--- src/rtl/mul16_seq_ctrl.sv ---
// mul16_seq_ctrl: 16x16 signed/unsigned multiply built from four passes through
// one external 8x8 tile. Byte products are sign-extended, shifted by 0/8/16 and
// accumulated modulo 2^32. MUL_LAT sets the tile latency (0 = combinational tile).
// Optional build macro MUL16_ZERO_BYPASS_EN: a zero operand skips the tile passes
// and completes with a zero result one cycle after accept.
module mul16_seq_ctrl #(
    parameter int MUL_LAT = 1
) (
    input  logic               clk,
    input  logic               rst,
    input  logic               in_valid,
    output logic               in_ready,
    input  logic [15:0]        op_a,
    input  logic [15:0]        op_b,
    input  logic               op_signed,
    output logic               mul_valid,
    output logic [7:0]         mul_a,
    output logic [7:0]         mul_b,
    output logic               mul_a_sgn,
    output logic               mul_b_sgn,
    input  logic signed [17:0] mul_p,
    output logic               out_valid,
    input  logic               out_ready,
    output logic [31:0]        result
);

    typedef enum logic [1:0] {
        IDLE  = 2'd0,
        ISSUE = 2'd1,
        DRAIN = 2'd2,
        DONE  = 2'd3
    } state_t;

    state_t state, state_nx;

    logic [15:0]        opa_p0;
    logic [15:0]        opb_p0;
    logic               sgn_p0;
    logic signed [31:0] acc_p1;
    logic [1:0]         pass_cnt;
    logic [2:0]         ret_cnt;
    logic               accept;
    logic               iss_vld;
    logic [1:0]         iss_sh;
    logic               ret_vld;
    logic [1:0]         ret_sh;

    // Sign-extend a tile product to 32 bits and align it to its byte position
    // (sh: 0 -> x1, 1 -> x2^8, 2 -> x2^16).
    function automatic logic signed [31:0] align_pp(input logic signed [17:0] p,
                                                    input logic [1:0] sh);
        logic signed [31:0] ext;
        ext = 32'(p);
        case (sh)
            2'd1:    return ext <<< 8;
            2'd2:    return ext <<< 16;
            default: return ext;
        endcase
    endfunction

    // Two's-complement accumulate that wraps modulo 2^32; the wrap is what makes
    // the unsigned-mode result exact as well.
    function automatic logic signed [31:0] acc_wrap(input logic signed [31:0] a,
                                                    input logic signed [31:0] b);
        logic signed [32:0] s;
        s = 33'(a) + 33'(b);
        return s[31:0];
    endfunction

    assign accept  = in_valid && in_ready;
    assign iss_vld = (state == ISSUE);
    // pass_cnt bit0 selects the high byte of A, bit1 the high byte of B.
    assign iss_sh  = {1'b0, pass_cnt[0]} + {1'b0, pass_cnt[1]};
    assign result  = $unsigned(acc_p1);

`ifdef MUL16_ZERO_BYPASS_EN
    logic zero_op;
    assign zero_op = (op_a == 16'd0) || (op_b == 16'd0);
`endif

    // Return tracking: each issue and its shift travel MUL_LAT cycles to meet mul_p.
    generate
        if (MUL_LAT == 0) begin : g_trk_comb
            assign ret_vld = iss_vld;
            assign ret_sh  = iss_sh;
        end else begin : g_trk_pipe
            logic [MUL_LAT-1:0] vld_trk;
            logic [1:0]         sh_trk [MUL_LAT];

            // Valid bits are control and are cleared by reset, dropping in-flight returns.
            always_ff @(posedge clk) begin
                if (rst) begin
                    vld_trk <= '0;
                end else begin
                    vld_trk[0] <= iss_vld;
                    for (int i = 1; i < MUL_LAT; i++) begin
                        vld_trk[i] <= vld_trk[i-1];
                    end
                end
            end

            // Shift amounts ride alongside the valid bits; only used when valid.
            always_ff @(posedge clk) begin
                sh_trk[0] <= iss_sh;
                for (int i = 1; i < MUL_LAT; i++) begin
                    sh_trk[i] <= sh_trk[i-1];
                end
            end

            assign ret_vld = vld_trk[MUL_LAT-1];
            assign ret_sh  = sh_trk[MUL_LAT-1];
        end
    endgenerate

    // FSM state register.
    always_ff @(posedge clk) begin
        if (rst) begin
            state <= IDLE;
        end else begin
            state <= state_nx;
        end
    end

    // Next-state and handshake/tile outputs; tile operands are forced to zero
    // outside ISSUE so the tile bus is quiet when idle.
    always_comb begin
        state_nx  = state;
        in_ready  = 1'b0;
        out_valid = 1'b0;
        mul_valid = 1'b0;
        mul_a     = 8'd0;
        mul_b     = 8'd0;
        mul_a_sgn = 1'b0;
        mul_b_sgn = 1'b0;
        case (state)
            IDLE: begin
                in_ready = 1'b1;
                if (in_valid) begin
`ifdef MUL16_ZERO_BYPASS_EN
                    state_nx = zero_op ? DONE : ISSUE;
`else
                    state_nx = ISSUE;
`endif
                end
            end
            ISSUE: begin
                mul_valid = 1'b1;
                mul_a     = pass_cnt[0] ? opa_p0[15:8] : opa_p0[7:0];
                mul_b     = pass_cnt[1] ? opb_p0[15:8] : opb_p0[7:0];
                mul_a_sgn = sgn_p0 & pass_cnt[0];
                mul_b_sgn = sgn_p0 & pass_cnt[1];
                if (pass_cnt == 2'd3) begin
                    state_nx = (MUL_LAT == 0) ? DONE : DRAIN;
                end
            end
            DRAIN: begin
                if (ret_vld && (ret_cnt == 3'd3)) begin
                    state_nx = DONE;
                end
            end
            DONE: begin
                out_valid = 1'b1;
                if (out_ready) begin
                    state_nx = IDLE;
                end
            end
            default: state_nx = IDLE;
        endcase
    end

    // Pass and return counters, restarted on every accept.
    always_ff @(posedge clk) begin
        if (rst) begin
            pass_cnt <= 2'd0;
            ret_cnt  <= 3'd0;
        end else if (accept) begin
            pass_cnt <= 2'd0;
            ret_cnt  <= 3'd0;
        end else begin
            if (iss_vld) pass_cnt <= pass_cnt + 2'd1;
            if (ret_vld) ret_cnt  <= ret_cnt + 3'd1;
        end
    end

    // Stage p0: capture operands at accept so later input changes are ignored.
    always_ff @(posedge clk) begin
        if (accept) begin
            opa_p0 <= op_a;
            opb_p0 <= op_b;
            sgn_p0 <= op_signed;
        end
    end

    // Stage p1: accumulate aligned tile products as their returns arrive.
    always_ff @(posedge clk) begin
        if (rst) begin
            acc_p1 <= '0;
        end else if (accept) begin
            acc_p1 <= '0;
        end else if (ret_vld) begin
            acc_p1 <= acc_wrap(acc_p1, align_pp(mul_p, ret_sh));
        end
    end

endmodule

--- config.mk ---
export PLATFORM = asap7
export DESIGN_NAME = mul16_seq_ctrl
export DESIGN_NICKNAME = d
export VERILOG_FILES = /design/src/rtl/mul16_seq_ctrl.sv
export SDC_FILE = /design/constraint.sdc
export NUM_CORES = 1
export LEC_CHECK = 0
export ABC_AREA = 1
export BUFFER_PORTS_ARGS = -buffer_cell BUFx2_ASAP7_75t_R
export CAP_MARGIN = 5
export CORE_UTILIZATION = 51
export CORNER = WC
export CTS_BUF_LIST = BUFx16f_ASAP7_75t_R
export DETAILED_ROUTE_END_ITERATION = 7
export GPL_TIMING_DRIVEN = 1
export PLACE_DENSITY = 0.76
export SYNTH_ARGS = -nofsm -noshare
export SYNTH_HDL_FRONTEND = slang
export SYNTH_SLANG_ARGS = --single-unit
--- constraint.sdc ---
# times in ps, capacitances in fF
create_clock -name clk -period 580 [get_ports clk]
set_clock_uncertainty 10 [all_clocks]
set_input_delay 29 -clock clk [delete_from_list [all_inputs] [get_ports clk]]
set_output_delay 29 -clock clk [all_outputs]
set_load 1 [all_outputs]
# Word-level counts from Yosys, hierarchy flattened
# Memories as Yosys holds them, arrays and structs flattened.
# Cells that the tools add are included.
# word_totals
regBits	73
latch_bits	0
ramBits	2
rom_bits	0
input_bits	55
out_inout_bits	53
wordCells	49
mem_count	1
# op_classes
n_addsub	4
multipliers	0
n_div	0
n_lt_le_gt_ge	0
n_eq_ne	11
shifts	0
mux	18
bitwise_logic	2
reduce_logical	5
# mem_list
name	words	word_bits	read_ports	rd_clocked_by_memory_dff	write_ports	line	source
g_trk_pipe.sh_trk	1	2	1	0	1	88	logic [1:0] sh_trk [MUL_LAT];
# op_table
cell	count
32-bit 2-to-1 mux	3
32-bit case mux with 2 select lines	1
32-bit adder	1
8-bit 2-to-1 mux	4
2-bit equality test, second input constant	4
2-bit 2-to-1 mux	4
2-bit case mux with 4 select lines	1
2-bit != test, second input constant	3
1-bit 2-to-1 mux	5
2-bit by 1-bit equality test with 1-bit output, second input constant	2
4-bit AND reduction	1
3-bit by 1-bit adder with 3-bit output, second input constant	1
3-bit by 2-bit equality test with 1-bit output, second input constant	1
1-bit by 1-bit adder with 2-bit output	1
2-bit by 1-bit adder with 2-bit output, second input constant	1
1-bit AND	2
1-bit logical AND	2
2-bit zero test	1
2-bit by 1-bit != test with 1-bit output, second input constant	1
2-bit OR reduction	1

# Logic depth before layout (Yosys ltp)
# Gate-level depths: netlist of run 1.
# depth
word_depth	6
ltp_mapped	16

# Least setup slack after synthesis of run 1
# Ideal clock, no wire load.
# synth_path
path_kind	register to register
startpoint	mem g_trk_pipe.sh_trk[0][1]
endpoint	reg acc_p1[31] (netlist: result[31])
setup_ps	30.0
arrival_ps	539.6
t_required_ps	540.0
slack_ps	0.3
path_stages_with_launch	15
n_path_buf	2
period_less_slack_ps	579.7
cell_sequence	DFFHQNx1 > BUFx6f > XNOR2x2 > NAND2x2 > BUFx6f > AOI21x1 > NOR2x2 > NAND2x2 > NOR2x1 > AND2x2 > NAND2x1 > INVx1 > NAND2x1 > NAND3x1 > AOI21x1
# synth_rtl
element	line	source
start, declared	88	
end signal, assigned	201	acc_p1 <= acc_wrap(acc_p1, align_pp(mul_p, ret_sh));
end, declared	39	logic signed [31:0] acc_p1;

==> out/summary.txt, run 1 <==
Setup CP Type: reg2reg
fin. max-slew vios: 0
Final Net Count: 1214
dpl cell area: 117.5 um^2
clk sinks: 75
WL M3: 1191 um
crit path launch type: flop
CTS tree: built
initial core utilization: 51.80%
Inserted Diodes: 0
vias in the first global route: 8035
largest net degree at the start of global routing: 67
clock-pin slew on the worst setup and hold paths: 19 ps
Setup violations, final: 20
Max-Cap Viols: 0
RSZ-0062 raised after global routing: yes
Slew @ Worst Pin: 270.0 ps
setup ws final: -30.63 ps
Clock Latency Late Sink: 68 ps
CP max FO: 7
ratio of cells with drive above 1 in the final layout: 43.25%
RR Endpoint: result[22]$_SDFFE_PP0P_
wire length on M4: 246 um
Fillers: 948
Lkg Pwr: 1681 nW
Crit path arrival time: 644 ps
worst hold slack: 8.741 ps
PwrDens: 4450 nW/um^2
FMAX: 1.638 GHz
# IOs: 108
cell area after layout: 130.0 um^2
status: finished, violations left
worst r2r path cells: 12
Routed Antenna Nets: 0
Rows: 51
DPL Wire Length: 1870 um
failing checks: setup timing
DRT iter0 DRCs: 129
Port Buf Inserts: 107
Longest Clk Path Bufs: 2
grt ovf: 0
M2 WL: 866 um
TritonCTS buffer count: 9
hold path depth: 3
Total Wirelength: 2376 um
Core Footprint: 191.1 um^2
Hold EP: opb_p0[10]$_DFFE_PP_
Worst R2R Setup Slack: -31 ps
Critical-path top delay cell: DFFHQNx1
Cell Area, Synth: 98.98 um^2
Avg WL per Cell: 1.878 um
Root Driver: BUFx16f
Via density: 6.501
Tot GR Track Use: 11.83%
worst min-delay path category: in2reg
H-Tree Depth: 3
top_reg_cell synth: DFFHQNx1
most used cell along the critical path: AOI21x1
Distinct cells, synth: 31
total die area: 253.8 um^2
Syn Area/Cell: 0.1135 um^2
Placer Congestion: 0.6105
R2R Path Start: g_trk_pipe.sh_trk[0][1]$_DFF_P_
Residual DRC: 0
yosys warns: 1
Synth Net Count: 928
CP max stage delay: 103 ps
Hold Crit Start: op_b[10]
via count: 8224
Relative slew margins: 15.62%
ys async rst share: 0%
Initial DRT Pass Iterations: 4
setup tns final: -351.2 ps
register area share after synthesis: 22.09%
Area Overhead vs Synth: 31.30%
CP cell instances: XOR2x2 > BUFx3 > OAI21x1 > XOR2x2 > NAND2x2 > BUFx3 > OAI21x1 > AOI21x1 > AOI21x1 > NOR2x1 > OR2x2 > AOI21x1
worst vdd ir: 2.745 mV
CP Data Required Time: 614 ps
global-route wire length before repair: 3794 um
Hold Vio Cnt, Final: 0
post-synthesis register bit count: 75
Post-Syn Instances: 872
period utilization: 105.3%
pre-CTS setup slack: -32.82 ps
crit path capture type: flop
Die Span X: 15.93 um
Die Height: 15.93 um
min cycle time layout: 610.6 ps
==> critical path, delay by kind of cell, from the launching register on <==
| family | cells | cell delay (ps) |
|---|---|---|
| buffers and inverters | 2 | 76 |
| AO/OA/AOI/OAI | 5 | 135 |
| flip-flops | 1 | 103 |
| XOR/XNOR | 2 | 162 |
| AND/OR/NAND/NOR | 3 | 97 |
==> cell usage after synthesis, types with 2 or more instances <==
| cell type | number | share of area (%) |
|---|---|---|
| OA211x2 | 2 | 0.24 |
| NOR3x1 | 12 | 1.9 |
| OA21x2 | 40 | 4.1 |
| NOR2x2 | 7 | 1.0 |
| MAJx2 | 9 | 1.2 |
| BUFx6f | 7 | 1.0 |
| BUFx2 | 21 | 1.5 |
| OAI22x1 | 10 | 1.5 |
| XNOR2x2 | 3 | 0.49 |
| AO21x1 | 68 | 6.0 |
| NOR2x1 | 117 | 10 |
| OR2x2 | 4 | 0.35 |
| DFFHQNx1 | 75 | 22 |
| NAND3x1 | 20 | 3.2 |
| AOI22x1 | 3 | 0.44 |
| XNOR2x1 | 2 | 0.35 |
| XOR2x2 | 38 | 6.2 |
| NAND2x2 | 10 | 1.5 |
| INVx1 | 133 | 5.9 |
| AOI21x1 | 92 | 11 |
| NAND2x1 | 96 | 8.5 |
| AND3x1 | 10 | 0.88 |
| OAI21x1 | 64 | 7.5 |
| AND2x2 | 22 | 1.9 |
==> logic make-up (layout without fill, tap and decap cells) <==
kind of cell / Yosys count / after routing / share of synthesized area, %
buf+inv: 164 / 455 / 8.749
flops: 75 / 75 / 22.09
simple gates: 300 / 300 / 29.89
compound gates: 280 / 280 / 30.87
xor+xnor: 43 / 43 / 6.997
fa+ha+maj: 10 / 10 / 1.399
==> where the power goes <==
part / internal [W] / switching (W)
sequential: 0.000142 / 0.0000130
clock: 0.000106 / 0.0000613
combinational: 0.000118 / 0.000136
==> repair_timing <==
| action | in CTS | in global routing |
|---|---|---|
| pin swaps | 42 | 31 |
| setup endpoints to repair | 22 | 24 |
| gates cloned | 1 | 0 |
| hold buffers | 36 | 0 |
| hold endpoints to repair | 35 | 0 |
| setup buffers | 19 | 11 |
| resized for setup | 48 | 16 |
==> state kept, by name, summed over array words and instances, names as in the netlist <==
| register | count |
|---|---|
| state | 2 |
| opb_p0 | 16 |
| pass_cnt | 2 |
| g_trk_pipe.sh_trk | 2 |
| sgn_p0 | 1 |
| g_trk_pipe.vld_trk | 1 |
| ret_cnt | 3 |
| opa_p0 | 16 |
| result | 32 |
==> how the worst max path moves through the flow <==
stage / startpoint / end / slack [ps]
after CTS: g_trk_pipe.sh_trk[0][1]$_DFF_P_ / result[31]$_SDFFE_PP0P_ / -26
final: g_trk_pipe.sh_trk[0][1]$_DFF_P_ / result[22]$_SDFFE_PP0P_ / -31
after detailed placement: g_trk_pipe.sh_trk[0][0]$_DFF_P_ / result[23]$_SDFFE_PP0P_ / -33
after global routing: g_trk_pipe.sh_trk[0][1]$_DFF_P_ / result[22]$_SDFFE_PP0P_ / -46
after floorplan: g_trk_pipe.sh_trk[0][1]$_DFF_P_ / result[31]$_SDFFE_PP0P_ / 0.3
after global placement: g_trk_pipe.sh_trk[0][0]$_DFF_P_ / result[16]$_SDFFE_PP0P_ / -25
==> metrics by stage <==
step / power, W / util [%] / instances
floorplan: 0.0003294 / - / 872
detailed placement: 0.0003868 / 61.48 / 1182
finish: 0.0005783 / 68.01 / 1265
global placement: 0.0003848 / 61.48 / 1182
global route: 0.0005969 / 68.01 / 1265
CTS: 0.0005718 / 67.17 / 1254
==> layer usage <==
layer  global-route usage (%)  vias up  share of wire, %
M6                          0        0                 0
M3                      25.05      413                50
M7                          0        -                 0
M1                          -     3372                 -
M4                      3.613       73                10
M5                      2.736        0               3.0
M2                      25.76     4366                36
==> cells in the final DEF (no fill, tap or decap), types with 3 or more instances in the layout <==
| cell | Yosys | final |
|---|---|---|
| NAND2x2 | 10 | 29 |
| OAI21x1 | 64 | 64 |
| OAI22x1 | 10 | 10 |
| BUFx6f | 7 | 15 |
| OR2x2 | 4 | 4 |
| BUFx16f | 0 | 11 |
| BUFx3 | 0 | 28 |
| XNOR2x2 | 3 | 3 |
| OA21x2 | 40 | 40 |
| NAND3x1 | 20 | 18 |
| INVx2 | 0 | 9 |
| MAJx2 | 9 | 9 |
| BUFx2 | 21 | 259 |
| XOR2x2 | 38 | 38 |
| AND3x1 | 10 | 10 |
| NOR3x1 | 12 | 12 |
| NOR2x1 | 117 | 102 |
| AO21x1 | 68 | 68 |
| INVx1 | 133 | 124 |
| AOI22x1 | 3 | 3 |
| NOR2x2 | 7 | 22 |
| AOI21x1 | 92 | 92 |
| NAND2x1 | 96 | 77 |
| AND2x2 | 22 | 21 |
| DFFHQNx1 | 75 | 74 |
==> cell type report <==
cell class	count	area, um^2	share of cell area, %
Clock buffer	11	3.528	2.715
Clock inverter	5	0.9331	0.7180
Inverter	135	6.138	4.723
Multi-Input combinational cell	633	70.76	54.44
Sequential cell	75	21.88	16.84
Tap cell	102	2.974	2.289
Timing Repair Buffer	304	23.75	18.27
Power figures use the tool's default switching activity.
==> run 2: changes to the inputs <==
--- a/config.mk
+++ b/config.mk
@@ -14,6 +14,7 @@
 export DETAILED_ROUTE_END_ITERATION = 7
 export GPL_TIMING_DRIVEN = 1
 export PLACE_DENSITY = 0.76
+export SKIP_CTS_REPAIR_TIMING = 1
 export SYNTH_ARGS = -nofsm -noshare
 export SYNTH_HDL_FRONTEND = slang
 export SYNTH_SLANG_ARGS = --single-unit
==> run 2 against run 1 <==
Against the previous run:
- the flow still finishes with violations (setup timing)
- register-to-register slack improved by 4 ps
- global-route usage shrank 0.59 points
- sequential share of layout area grew 0.14 points
- die area unchanged
- combinational power is essentially flat
- clock power about the same
- critical endpoint is now result[18]$_SDFFE_PP0P_
==> out/summary.txt, run 2 (synthesized netlist as in run 1, its figures left out) <==
Setup CP Type: reg2reg
cell internal pwr: 0.0003654 W (-0.30%)
Clock power frac: 29.2% (+0.2 points)
CP Data Required Time: 615 ps (+2 ps)
Routed Antenna Nets: 0 (unchanged)
# IOs: 108 (unchanged)
worst min-delay path category: in2reg
clk sinks: 75 (unchanged)
Setup violations, final: 19 (-5.0%)
Die Height: 15.93 um (unchanged)
Placer Congestion: 0.6105 (unchanged)
crit path launch type: flop
Crit path arrival time: 642 ps (-2 ps)
most used cell along the critical path: BUFx6f
Seq pwr share: 27.0% (about the same)
DPL Wire Length: 1870 um (unchanged)
Slew @ Worst Pin: 271.8 ps (+1.755 ps)
clock-pin slew on the worst setup and hold paths: 19 ps (about the same)
worst vdd ir: 2.757 mV (+0.44%)
failing checks: setup timing
CP max stage delay: 102 ps (about the same)
Root Driver: BUFx16f
global-route wire length before repair: 3586 um (-5.5%)
setup ws final: -26.64 ps (+3.987 ps)
RSZ-0062 raised after global routing: yes
Hold Vio Cnt, Final: 0 (unchanged)
Tot GR Track Use: 11.24% (-0.59 points)
crit path capture type: flop
DRT iter0 DRCs: 140 (+8.5%)
Pwr Total: 0.0005754 W (-0.51%)
vias in the first global route: 7636 (-5.0%)
most frequent cells in the layout: 254 x BUFx2, 127 x INVx1, 102 x NOR2x1, 92 x AOI21x1, 82 x NAND2x1
min cycle time layout: 606.6 ps (-3.987 ps)
Avg WL per Cell: 1.886 um (+0.43%)
final cell count without fillers: 1259 (-0.47%)
PwrDens: 4464 nW/um^2 (+0.31%)
placed cell count: 1182 (unchanged)
sw frac: 36.21% (-0.13 points)
multi-input logic area: 70.16 um^2 (-0.84%)
Max-Cap Viols: 0 (unchanged)
CP max FO: 5 (-2)
Port Buf Inserts: 107 (unchanged)
total die area: 253.8 um^2 (unchanged)
Area Overhead vs Synth: 30.23%
Final Net Count: 1208 (-0.49%)
Longest Clk Path Bufs: 2 (unchanged)
Register Area: 21.88 um^2 (unchanged)
Residual DRC: 0 (unchanged)
most common cell after layout, fill and taps aside: BUFx2
Fillers: 972 (+2.5%)
Critical-path top delay cell: DFFHQNx1
TritonCTS buffer count: 9 (unchanged)
fin. max-slew vios: 0 (unchanged)
Inserted Diodes: 0 (unchanged)
Total Wirelength: 2375 um (about the same)
Via density: 6.576 (+1.1%)
grt ovf: 0 (unchanged)
largest net degree at the start of global routing: 67 (unchanged)
CTS tree: built
period utilization: 104.6% (-0.69 points)
Lkg Pwr: 1666 nW (-0.89%)
Core Footprint: 191.1 um^2 (unchanged)
via count: 8279 (+0.67%)
FMAX: 1.648 GHz (+0.66%)
max FFs per register: 32 (unchanged)
H-Tree Depth: 3 (unchanged)
Relative slew margins: 15.07% (-0.55 points)
Initial DRT Pass Iterations: 4 (unchanged)
initial core utilization: 51.80% (unchanged)
CP cell instances: BUFx6f > INVx6 > BUFx6f > NAND3x1 > NAND2x1 > BUFx6f > NOR3x1 > NOR2x1 > BUFx3 > NAND2x2 > NOR2x2 > INVx1 > OAI21x1 > AOI21x1 > XOR2x2 > OA21x2
status: finished, violations left
Logic pwr share: 43.7% (-0.4 points)
Rows: 51 (unchanged)
Die Span X: 15.93 um (unchanged)
NetSw: 0.0002083 W (-0.88%)
Clock Latency Late Sink: 69 ps (about the same)
ratio of cells with drive above 1 in the final layout: 42.18% (-1.1 points)
run 2: layout make-up:
cell class | instances | share of cell area (%)
inverters | 135 | 4.728
flip-flops and latches | 75 | 16.98
well taps | 102 | 2.307
clock inverters | 5 | 0.7239
repair buffers | 298 | 18.10
multi-input cells | 633 | 54.43
clock buffers | 11 | 2.737
run 2: power by group through the flow:
stage | sequential [W] | clock, W | combinational, W
floorplan | 0.000156 | 0 | 0.000173
global placement | 0.000158 | 0 | 0.000227
detailed placement | 0.000158 | 0 | 0.000228
CTS | 0.000155 | 0.000169 | 0.000229
global route | 0.000156 | 0.000175 | 0.000263
finish | 0.000156 | 0.000168 | 0.000252
run 2: final timing paths:
kind	end	from	depth (start not counted)	slack [ps]
worst max-delay path	result[18]$_SDFFE_PP0P_	g_trk_pipe.sh_trk[0][1]$_DFF_P_	16	-27
worst min-delay path	opb_p0[7]$_DFFE_PP_	op_b[7]	3	9
worst max register to register	result[18]$_SDFFE_PP0P_	g_trk_pipe.sh_trk[0][1]$_DFF_P_	16	-27
worst min register to register	ret_cnt[1]$_SDFFE_PP0P_	ret_cnt[1]$_SDFFE_PP0P_	2	88
run 2: critical path: cells and delay by family (launching register included):
family	cells	cell delay, ps
AND/OR/NAND/NOR	6	150
buffers and inverters	6	177
AO/OA/AOI/OAI	3	85
XOR/XNOR	1	57
flip-flops	1	102
run 2: per-layer routing:
layer  routed length [um]  track usage [%]  vias up
M7                      0                0        -
M6                      0                0        0
M5                     75            2.720        0
M4                    237            3.944       66
M3                   1191            23.24      430
M2                    869            24.54     4422
M1                      -                -     3361
run 2: through the flow:
step	hold slack (ps)	utilization, %	cell area [um^2]	setup TNS (ps)	worst slack, ps
4_1_cts	-26.85	63.81	121.9	-451.0	-35.95
6_report	8.798	67.45	128.9	-339.3	-26.64
5_1_grt	6.713	67.45	128.9	-755.4	-49.47
3_5_place_dp	47.03	61.48	117.5	-391.6	-32.82
2_1_floorplan	15.53	-	98.98	0	0.3458
3_3_place_gp	46.38	61.48	117.5	-277.5	-25.11
==> run 3: changes to the inputs <==
--- a/config.mk
+++ b/config.mk
@@ -8,12 +8,12 @@
 export ABC_AREA = 1
 export BUFFER_PORTS_ARGS = -buffer_cell BUFx2_ASAP7_75t_R
 export CAP_MARGIN = 5
-export CORE_UTILIZATION = 51
+export CORE_UTILIZATION = 53
 export CORNER = WC
 export CTS_BUF_LIST = BUFx16f_ASAP7_75t_R
 export DETAILED_ROUTE_END_ITERATION = 7
 export GPL_TIMING_DRIVEN = 1
-export PLACE_DENSITY = 0.76
+export PLACE_DENSITY = 0.79
 export SKIP_CTS_REPAIR_TIMING = 1
 export SYNTH_ARGS = -nofsm -noshare
 export SYNTH_HDL_FRONTEND = slang
==> run 3 against run 2 <==
Against the previous run:
- the run still ends with setup timing unresolved
- largest cell class unchanged
- cell area shrank 1.1%
- first-iteration DRC count grew 11%
- flip-flop and latch count is the same
- sequential power is essentially flat
- die area shrank 3.3%
==> out/summary.txt, run 3 (synthesized netlist as in run 1, its figures left out) <==
status: finished, violations left
failing checks: setup timing
most used cell along the critical path: AOI21x1
Pwr Total: 0.0005478 W (-4.8%)
ratio of cells with drive above 1 in the final layout: 41.72% (-0.46 points)
pre-CTS setup slack: -54.49 ps (-21.67 ps)
Fillers: 904 (-7.0%)
Inserted Diodes: 0 (unchanged)
clock-pin slew on the worst setup and hold paths: 16 ps (-2 ps)
multi-input logic area: 69.91 um^2 (-0.35%)
DRT iter0 DRCs: 155 (+11%)
Max-Cap Viols: 0 (unchanged)
Avg WL per Cell: 1.880 um (-0.35%)
Crit path arrival time: 644 ps (+2 ps)
worst vdd ir: 1.862 mV (-32%)
Relative slew margins: 25.34% (+10 points)
# IOs: 108 (unchanged)
Setup CP Type: reg2reg
clk sinks: 75 (unchanged)
CP cell instances: BUFx3 > XOR2x2 > BUFx6f > BUFx6f > NOR2x2 > INVx2 > AOI21x1 > BUFx2 > INVx2 > OAI21x1 > INVx1 > OAI21x1 > AOI21x1 > INVx1 > NOR2x1 > OR2x2 > AOI21x1
Residual DRC: 0 (unchanged)
CP Data Required Time: 614 ps (about the same)
CTS tree: built
Routed Antenna Nets: 0 (unchanged)
DPL Wire Length: 1871 um (about the same)
grt ovf: 0 (unchanged)
fin. max-slew vios: 0 (unchanged)
Root Driver: BUFx16f
Clock Latency Late Sink: 67 ps (-2 ps)
min cycle time layout: 609.9 ps (+3.285 ps)
Setup violations, final: 20 (+1)
Critical-path top delay cell: DFFHQNx1
initial core utilization: 53.88% (+2.1 points)
Core Footprint: 183.7 um^2 (-3.9%)
final cell count without fillers: 1265 (+0.48%)
Tot GR Track Use: 11.46% (+0.22 points)
Final Net Count: 1216 (+0.66%)
Lkg Pwr: 1641 nW (-1.5%)
Hold Vio Cnt, Final: 0 (unchanged)
Longest Clk Path Bufs: 2 (unchanged)
Die Height: 15.67 um (-1.7%)
H-Tree Depth: 3 (unchanged)
period utilization: 105.2% (+0.57 points)
RSZ-0062 raised after global routing: yes
most common cell after layout, fill and taps aside: BUFx2
Rows: 50 (-2.0%)
TritonCTS buffer count: 9 (unchanged)
via count: 8330 (+0.62%)
Initial DRT Pass Iterations: 4 (unchanged)
crit path launch type: flop
Placer Congestion: 0.6262 (+2.6%)
most frequent cells in the layout: 271 x BUFx2, 127 x INVx1, 108 x NOR2x1, 92 x AOI21x1, 87 x NAND2x1
Port Buf Inserts: 107 (unchanged)
worst hold slack: 11.96 ps (+3.157 ps)
crit path capture type: flop
CP max FO: 8 (+3)
placed cell count: 1191 (+0.76%)
global-route wire length before repair: 3599 um (+0.36%)
vias in the first global route: 7773 (+1.8%)
PwrDens: 4295 nW/um^2 (-3.8%)
Die Span X: 15.67 um (-1.7%)
Register Area: 21.88 um^2 (unchanged)
FMAX: 1.640 GHz (-0.54%)
largest net degree at the start of global routing: 67 (unchanged)
total die area: 245.4 um^2 (-3.3%)
Via density: 6.585 (+0.14%)
max FFs per register: 32 (unchanged)
setup ws final: -29.93 ps (-3.285 ps)
Total Wirelength: 2378 um (+0.13%)
worst min-delay path category: in2reg
Slew @ Worst Pin: 238.9 ps (-32.86 ps)
Area Overhead vs Synth: 28.86%
CP max stage delay: 86 ps (-16 ps)
==> run 3: path summary, 6_finish.rpt <==
| path | start | slack [ps] | to | cells past startpoint |
|---|---|---|---|---|
| worst max-delay path | g_trk_pipe.sh_trk[0][0]$_DFF_P_ | -30 | result[22]$_SDFFE_PP0P_ | 17 |
| worst min-delay path | op_b[3] | 12 | opb_p0[3]$_DFFE_PP_ | 3 |
| worst max register to register | g_trk_pipe.sh_trk[0][0]$_DFF_P_ | -30 | result[22]$_SDFFE_PP0P_ | 17 |
| worst min register to register | ret_cnt[1]$_SDFFE_PP0P_ | 88 | ret_cnt[1]$_SDFFE_PP0P_ | 2 |
==> run 3: metal layers <==
metal,global-route usage [%],vias up,share of wire [%],wire length (um)
M1,-,3378,-,-
M2,24.12,4372,34,810
M3,23.62,501,51,1208
M4,4.637,79,12,275
M5,3.231,0,3.5,84
M6,0,0,0,0
M7,0,-,0,0
==> run 3: power breakdown <==
group | leakage, nW | switching, W | internal, W
registers | 212 | 0.0000132 | 0.000142
logic | 1360 | 0.000133 | 0.000113
clock network | 72.1 | 0.0000576 | 0.0000875
==> run 3: final cells by class <==
class	count	area share (%)
clock inverter	7	0.4344
sequential	75	17.16
timing repair buffer	305	18.26
inverter	135	4.790
clock buffer	9	2.263
tap	100	2.286
multi-input combinational	634	54.81
==> run 3: worst max-delay path, delay by kind of cell, from the launching register on <==
| kind | cells | cell delay (ps) |
|---|---|---|
| compound gates | 5 | 119 |
| xor+xnor | 1 | 53 |
| buf+inv | 8 | 224 |
| flops | 1 | 86 |
| simple gates | 3 | 91 |
==> run 3: through the flow <==
step | util (%) | TNS, ps | area (um^2)
finish | 69.43 | -373.6 | 127.5
global route | 69.43 | -790.3 | 127.5
CTS | 66.17 | -776.4 | 121.6
detailed placement | 64.29 | -749.5 | 118.1
global placement | 64.29 | -561.4 | 118.1
floorplan | - | 0 | 98.98
